<file path="src/rtl/addsub_serial_mag.sv">
// rtl/addsub_serial_mag.sv - digit-serial add/subtract unit with sign-magnitude result
// Subtraction adds the inverted B with carry-in 1; a missing final carry means a<b and triggers a negate pass.
module addsub_serial_mag #(
    parameter int WIDTH = 8,
    parameter int DIGIT = 4
) (
    input  logic             clk,
    input  logic             rst_n,
    input  logic             in_valid,
    output logic             in_ready,
    input  logic             mode,
    input  logic [WIDTH-1:0] a,
    input  logic [WIDTH-1:0] b,
    output logic             out_valid,
    input  logic             out_ready,
    output logic [WIDTH-1:0] result,
    output logic             flag,
    output logic             busy
);

    localparam int NDIG  = WIDTH / DIGIT;
    localparam int CNT_W = (NDIG > 1) ? $clog2(NDIG) : 1;

    generate
        if (WIDTH % DIGIT != 0) begin : g_bad_digit
            $error("WIDTH must be a multiple of DIGIT");
        end
    endgenerate

    typedef enum logic [1:0] {S_IDLE, S_RUN, S_NEG, S_DONE} state_t;

    state_t             state;
    logic [WIDTH-1:0]   a_r;
    logic [WIDTH-1:0]   b_r;
    logic [WIDTH-1:0]   acc;
    logic               mode_r;
    logic               carry;
    logic [CNT_W-1:0]   digit_cnt;

    logic [DIGIT-1:0]       op_a;
    logic [DIGIT-1:0]       op_b;
    logic [DIGIT:0]         dsum;
    logic [WIDTH+DIGIT-1:0] acc_cat;
    logic [WIDTH-1:0]       acc_next;
    logic                   last_dig;

    // acc is a rotating shift register: each new digit enters at the top, so
    // after NDIG steps every digit is back in its natural position.
    always_comb begin
        op_a = a_r[DIGIT-1:0];
        op_b = b_r[DIGIT-1:0] ^ {DIGIT{mode_r}};
        if (state == S_NEG) begin
            op_a = ~acc[DIGIT-1:0];
            op_b = '0;
        end
        dsum     = {1'b0, op_a} + {1'b0, op_b} + {{DIGIT{1'b0}}, carry};
        acc_cat  = {dsum[DIGIT-1:0], acc};
        acc_next = acc_cat[WIDTH+DIGIT-1:DIGIT];
        last_dig = (digit_cnt == CNT_W'(NDIG - 1));
    end

    assign result = acc;

    always_ff @(posedge clk or negedge rst_n) begin
        if (!rst_n) begin
            state     <= S_IDLE;
            in_ready  <= 1'b1;
            out_valid <= 1'b0;
            busy      <= 1'b0;
            flag      <= 1'b0;
            acc       <= '0;
            a_r       <= '0;
            b_r       <= '0;
            mode_r    <= 1'b0;
            carry     <= 1'b0;
            digit_cnt <= '0;
        end else begin
            case (state)
                S_IDLE: begin
                    if (in_valid) begin
                        a_r       <= a;
                        b_r       <= b;
                        mode_r    <= mode;
                        carry     <= mode;
                        digit_cnt <= '0;
                        state     <= S_RUN;
                        in_ready  <= 1'b0;
                        busy      <= 1'b1;
                    end
                end
                S_RUN: begin
                    acc       <= acc_next;
                    a_r       <= a_r >> DIGIT;
                    b_r       <= b_r >> DIGIT;
                    carry     <= dsum[DIGIT];
                    digit_cnt <= digit_cnt + CNT_W'(1);
                    if (last_dig) begin
                        digit_cnt <= '0;
                        if (!mode_r) begin
                            flag      <= dsum[DIGIT];
                            state     <= S_DONE;
                            out_valid <= 1'b1;
                        end else if (dsum[DIGIT]) begin
                            flag      <= 1'b0;
                            state     <= S_DONE;
                            out_valid <= 1'b1;
                        end else begin
                            flag  <= 1'b1;
                            carry <= 1'b1;
                            state <= S_NEG;
                        end
                    end
                end
                S_NEG: begin
                    acc       <= acc_next;
                    carry     <= dsum[DIGIT];
                    digit_cnt <= digit_cnt + CNT_W'(1);
                    if (last_dig) begin
                        digit_cnt <= '0;
                        state     <= S_DONE;
                        out_valid <= 1'b1;
                    end
                end
                S_DONE: begin
                    if (out_ready) begin
                        state     <= S_IDLE;
                        out_valid <= 1'b0;
                        busy      <= 1'b0;
                        in_ready  <= 1'b1;
                    end
                end
                default: state <= S_IDLE;
            endcase
        end
    end

endmodule
</file>
<file path="config.mk">
export PLATFORM = asap7
export DESIGN_NAME = addsub_serial_mag
export DESIGN_NICKNAME = d
export VERILOG_FILES = /design/src/rtl/addsub_serial_mag.sv
export SDC_FILE = /design/constraint.sdc
export NUM_CORES = 1
export LEC_CHECK = 0
export ABC_AREA = 1
export BUFFER_PORTS_ARGS = -buffer_cell BUFx2_ASAP7_75t_R
export CAP_MARGIN = 20
export CORE_AREA = 1 1 8.7 8.9
export CORNER = BC
export CTS_CLUSTER_DIAMETER = 40
export DETAILED_ROUTE_END_ITERATION = 10
export DIE_AREA = 0 0 9.7 9.9
export PLACE_DENSITY = 0.77
export SLEW_MARGIN = 20
export SYNTH_ARGS = -nofsm -noshare
export SYNTH_HDL_FRONTEND = slang
export SYNTH_SLANG_ARGS = --single-unit
export TNS_END_PERCENT = 10
</file>
<file path="constraint.sdc">
# times in ps, capacitances in fF
create_clock -name clk -period 320 [get_ports clk]
set_input_delay 16 -clock clk [delete_from_list [all_inputs] [get_ports clk]]
set_output_delay 16 -clock clk [all_outputs]
set_load 5 [all_outputs]
</file>
==> metrics.yaml, run 1 <==
overflow: 0
hold_depth: 3
wl_per_cell_um: 1.441
insertion_delay_ps: 38
synth_xor_area_frac: 0.02361
crit_path_max_incr_delay_ps: 48
setup_viol: 0
slew_headroom: 0.6552
netlist_area_um2: 28.40
finalWirelength_um: 503
final_max_slew_viol_count: 0
grt_pass1_wl_um: 837
synth_cells: 208
die_h_um: 9.900
synthDistinctLibCells: 29
critPathMostFrequentCell: "AOI21x1"
fmax_ghz: 3.528
grt_pass1_vias: 1880
min_path_type: "primary input to register"
coreArea_um2: 57.97
layout_commonest_cell: "BUFx2"
dieArea_um2: 96.03
cp_cell_sequence: "INVx2, NAND2x1, AND3x1, FAx1, INVx1, FAx1, INVx1, AOI21x1, INVx1, AOI21x1, AOI21x1, NOR2x1, AOI21x1"
rsz0062_at_grt: "false"
drc: 0
fill_cells: 327
grt.total_usage: 0.06763
hp-start: "a[7]"
drv_cap: 0
r2r_slack_ps: 37
ir_drop_v: 0.007251
synth_comb_area_leader: "compound AO/OA/AOI/OAI gates"
finalClockSkew_ps: 3.267
die_x_um: 9.700
htreeDepth: 2
cts-root-buf: "BUFx2"
place_area_um2: 33.04
layout_setup_ws_ps: 36.56
critical_path_class: "register to register"
seqCellArea_um2: 12.51
outcome: "completed"
port_buffers: 32
min_to: "a_r[7]"
worst_pin_slew_ps: 110.3
setup_tns_ps: 0
start_util: 0.4899
timing.rr.start: "state[1]"
r2r-end: "state[0]"
layout-drive-gt1-share: 0.2901
grt_max_degree: 34
fin_crit_sh: 0.8857
ys_ff_latch: 33
firstDrtPassIters: 3
yosysWarnings: 1
path_clk_slew_ps: 23
total_power_uw: 1230
p_leak_uw: 0.01607
cts.sinks: 33
nets: 316
powerDensity_nw_per_um2: 34890
drt-initial-drc-count: 60
rows: 28
whs_ps: 1.803
cts_made_buffers: 5
cpMaxStageDelayCell: "DFFASRHQNx1"
via_per_inst: 5.708
crit_fanout: 8
reg2reg_depth: 13
worstPathArrival_ps: 308
place_hpwl_um: 372.1
vias: 1992
synthToLayoutAreaGrowth_pct: 24.13
gp_congestion: 0.5174
setup.worst_path.end_class: "register"
final_cell_mix: "BUFx2 (56), INVx1 (42), DFFASRHQNx1 (33), TIEHIx1 (33), AO21x1 (25)"
startpoint_type: "register"
cts_tree: "done"
syn_area_per_cell_um2: 0.1365
synthAdderAreaFrac: 0.02156
ios: 33
final_area_um2: 35.25
ant_nets: 0
required_ps: 344
clockBufferDepth: 2
finalCriticalPeriod_ps: 283.4
synth-simple-area-share: 0.1982
synth_compound_area_frac: 0.2059
multi_input_area_um2: 12.76
yosysSeqAreaShare: 0.4405
insertedDiodeCount: 0
hold_viol: 0
place_ws_ps: 39.98
report_power, final:
group          switching (µW)  total, µW  internal [µW]
clock network            52.8        120           66.9
logic                     474        809            335
registers                43.9        301            257
state kept, by name (all words and copies together), names as in the netlist:
name / cells
carry: 1
mode_r: 1
out_valid: 1
busy: 1
b_r: 8
digit_cnt: 1
result: 8
state: 2
a_r: 8
flag: 1
in_ready: 1
routing by layer:
layer	part of all wire	vias to the layer above	wire length [µm]	GRT usage
M7	0	-	0	0
M5	0.044	0	22	0.02814
M4	0.085	25	43	0.02770
M6	0	0	0	0
M1	-	784	-	-
M2	0.38	1084	189	0.1440
M3	0.49	99	247	0.1324
cell type report:
cell class | instances | area share
tap | 56 | 0.04632
tie | 33 | 0.04094
clock buffer | 8 | 0.02564
timing repair buffer | 53 | 0.1108
multi-input combinational | 120 | 0.3619
inverter | 46 | 0.05955
sequential | 33 | 0.3548
cells by family (layout without fill, tap and decap cells):
group / Yosys count / in the layout
other cells: 1 / 33
xor+xnor: 4 / 4
simple gates: 57 / 57
compound gates: 56 / 56
fa+ha+maj: 3 / 3
buf+inv: 54 / 107
flops: 33 / 33
worst max-delay path by stage:
| stage | start | to | cells after the start |
|---|---|---|---|
| 2_1_floorplan | state[1] | state[0] | 13 |
| 3_3_place_gp | state[1] | state[0] | 13 |
| 3_5_place_dp | state[1] | state[0] | 13 |
| 4_1_cts | state[1] | state[0] | 13 |
| 5_1_grt | state[1] | state[0] | 13 |
| 6_report | state[1] | state[0] | 13 |
critical path: cells and delay by family (launching register included):
family	cells	cell delay (ps)
simple gates	3	67
buf+inv	4	60
flops	1	48
compound gates	4	48
fa+ha+maj	2	45
repair_timing:
action / CTS / global route
resized for setup: 0 / 0
setup endpoints to repair: 0 / 0
hold endpoints to repair: 41 / 7
setup buffers: 0 / 0
hold buffers: 11 / 7
stage by stage:
| stage | util | cells |
|---|---|---|
| 4_1_cts | 0.5993 | 342 |
| 3_3_place_gp | 0.5699 | 323 |
| 2_1_floorplan | - | 240 |
| 3_5_place_dp | 0.5699 | 323 |
| 6_report | 0.6081 | 349 |
| 5_1_grt | 0.6081 | 349 |
synthesized netlist by cell type (all sizes together):
master      n  share of area
AO22        1         0.0046
AO32        8          0.033
NAND3       1          0.010
INV        46          0.074
XOR2        2          0.012
NOR2       26          0.088
AOI21       5          0.021
TIEHI       1         0.0015
AO21       27          0.084
OAI21       8          0.033
FA          3          0.022
AOI211      1         0.0062
AND2        5          0.017
NOR3        2          0.011
OR3         1         0.0031
AND3        8          0.025
DFFASRHQN  33           0.44
OA211       6          0.025
XNOR2       2          0.012
NAND2      14          0.043
BUF         8          0.035
Note: power is estimated with default switching activity, not from simulation.
==> run 2, diff against run 1 <==
--- a/config.mk
+++ b/config.mk
@@ -14,6 +14,7 @@
 export DETAILED_ROUTE_END_ITERATION = 10
 export DIE_AREA = 0 0 9.7 9.9
 export PLACE_DENSITY = 0.77
+export REMOVE_ABC_BUFFERS = 1
 export SLEW_MARGIN = 20
 export SYNTH_ARGS = -nofsm -noshare
 export SYNTH_HDL_FRONTEND = slang
==> run 2 against run 1 <==
Net effect:
- sequential power is essentially flat
- cell count increased by 2.9%
- clock power decreased by 25%
- flip-flop and latch count is the same
- via count rose by 5.1%
- critical path depth unchanged
- first-iteration DRC count down 27%
- highest routed layer unchanged
==> metrics.yaml, run 2 (synthesis gave the netlist of run 1 again) <==
hold_viol: 0
place_ws_ps: 39.38
startpoint_type: "register"
cp_top_family: "simple AND/OR/NAND/NOR gates"
worst_pin_slew_ps: 110.9
fill_cells: 323
layout_setup_ws_ps: 35.42
path_buf_inv: 4
finalWirelength_um: 504
coreArea_um2: 57.97
cts_tree: "done"
layout-drive-gt1-share: 0.3135
grt.total_usage: 0.06967
fmax_ghz: 3.514
required_ps: 346
wl_m3_um: 252
pwr-share-clk: 0.074
p_int_uw: 629.3
firstDrtPassIters: 4
gp_congestion: 0.4973
worstPathArrival_ps: 310
drc: 0
grt_max_degree: 34
grt_pass1_wl_um: 869
setup.worst_path.end_class: "register"
cts_made_buffers: 5
ant_nets: 0
r2r_slack_ps: 35
powerDensity_nw_per_um2: 33900
setup_viol: 0
setup_tns_ps: 0
p_leak_uw: 0.01629
final_max_slew_viol_count: 0
comb_power_share: 0.677
via_per_inst: 5.833
cts-root-buf: "BUFx2"
overflow: 0
clockBufferDepth: 2
drv_cap: 0
grt_pass1_vias: 2004
critPathMostFrequentCell: "AOI21x1"
htreeDepth: 2
finalClockSkew_ps: 3.674
finalCriticalPeriod_ps: 284.6
insertedDiodeCount: 0
ir_drop_v: 0.007407
pwr-share-seq: 0.248
die_x_um: 9.700
dieArea_um2: 96.03
top_layer_used: "M5"
cp_cell_sequence: "INVx2, NAND2x1, AND3x1, FAx1, INVx1, FAx1, INVx1, AOI21x1, INVx1, AOI21x1, AOI21x1, NOR2x1, AOI21x1"
layout_commonest_cell: "BUFx2"
power_switching_uw: 581.3
rsz0062_at_grt: "false"
m4WireLength_um: 40
port_buffers: 32
drt-initial-drc-count: 44
whs_ps: 1.782
critical_path_class: "register to register"
nets: 326
crit_fanout: 8
cts_setup_buffers: 0
slew_headroom: 0.6535
ios: 33
cpMaxStageDelayCell: "DFFASRHQNx1"
insertion_delay_ps: 39
min_path_type: "primary input to register"
rows: 28
place_hpwl_um: 364.2
path_clk_slew_ps: 26
outcome: "completed"
switching_share: 0.4802
vias: 2094
crit_path_max_incr_delay_ps: 49
start_util: 0.4899
synthToLayoutAreaGrowth_pct: 25.72
wl_per_cell_um: 1.404
cts.sinks: 33
final_cell_mix: "BUFx2 (65), INVx1 (42), DFFASRHQNx1 (33), TIEHIx1 (33), AO21x1 (25)"
die_h_um: 9.900
fin_crit_sh: 0.8893
wirelength_m2_um: 191
run 2: changes by cell type in the layout (fill, tap and decap cells not counted), sizes merged:
cell and change:
BUF +7, INV +3
run 2: layout make-up:
cell class | count | area, µm² | share of cell area
Multi-Input combinational cell | 120 | 12.76 | 0.3573
Clock buffer | 5 | 0.3645 | 0.01021
Clock inverter | 3 | 0.2624 | 0.007350
Tap cell | 56 | 1.633 | 0.04573
Timing Repair Buffer | 63 | 4.636 | 0.1298
Tie cell | 33 | 1.443 | 0.04042
Sequential cell | 33 | 12.51 | 0.3503
Inverter | 46 | 2.100 | 0.05880
run 2: routing by layer:
layer | vias to the layer above | track usage
M7 | - | 0
M5 | 0 | 0.02682
M6 | 0 | 0
M1 | 806 | -
M4 | 20 | 0.02108
M2 | 1157 | 0.1528
M3 | 111 | 0.1399
run 2: path summary, 6_finish.rpt:
kind	startpoint	end	cells after the start
setup / recovery	state[1]	state[0]	13
hold / removal	out_ready	state[0]	4
setup reg to reg	state[1]	state[0]	13
hold reg to reg	in_ready	in_ready	1
max in group asynchronous	rst_n	in_ready	2
min in group asynchronous	rst_n	result[0]	2
run 2: power by group through the flow:
| stage | Combinational, µW | Sequential, µW | Clock (µW) |
|---|---|---|---|
| 3_3_place_gp | 795 | 305 | 0 |
| 6_report | 820 | 301 | 89.8 |
| 4_1_cts | 821 | 301 | 90.5 |
| 3_5_place_dp | 801 | 306 | 0 |
| 5_1_grt | 860 | 305 | 94.8 |
| 2_1_floorplan | 675 | 327 | 0 |
run 2: what timing repair did:
| item | in CTS | in global routing |
|---|---|---|
| hold buffers | 27 | 1 |
| gates resized for setup | 0 | 0 |
| endpoints found under the hold margin | 43 | 1 |
run 2: worst register-to-register path, stage by stage (launching register included):
cell	delay [ps]
DFFASRHQNx1	49
INVx2	21
NAND2x1	28
AND3x1	28
FAx1	17
INVx1	12
FAx1	29
INVx1	16
AOI21x1	13
INVx1	10
AOI21x1	11
AOI21x1	15
NOR2x1	12
AOI21x1	10
run 2: metrics by stage:
stage | power, µW | utilization | cells | area, µm²
floorplan | 1002 | - | 232 | 28.81
global placement | 1100 | 0.5699 | 323 | 33.04
detailed placement | 1107 | 0.5699 | 323 | 33.04
CTS | 1213 | 0.6147 | 358 | 35.63
global route | 1259 | 0.6159 | 359 | 35.71
finish | 1211 | 0.6159 | 359 | 35.71
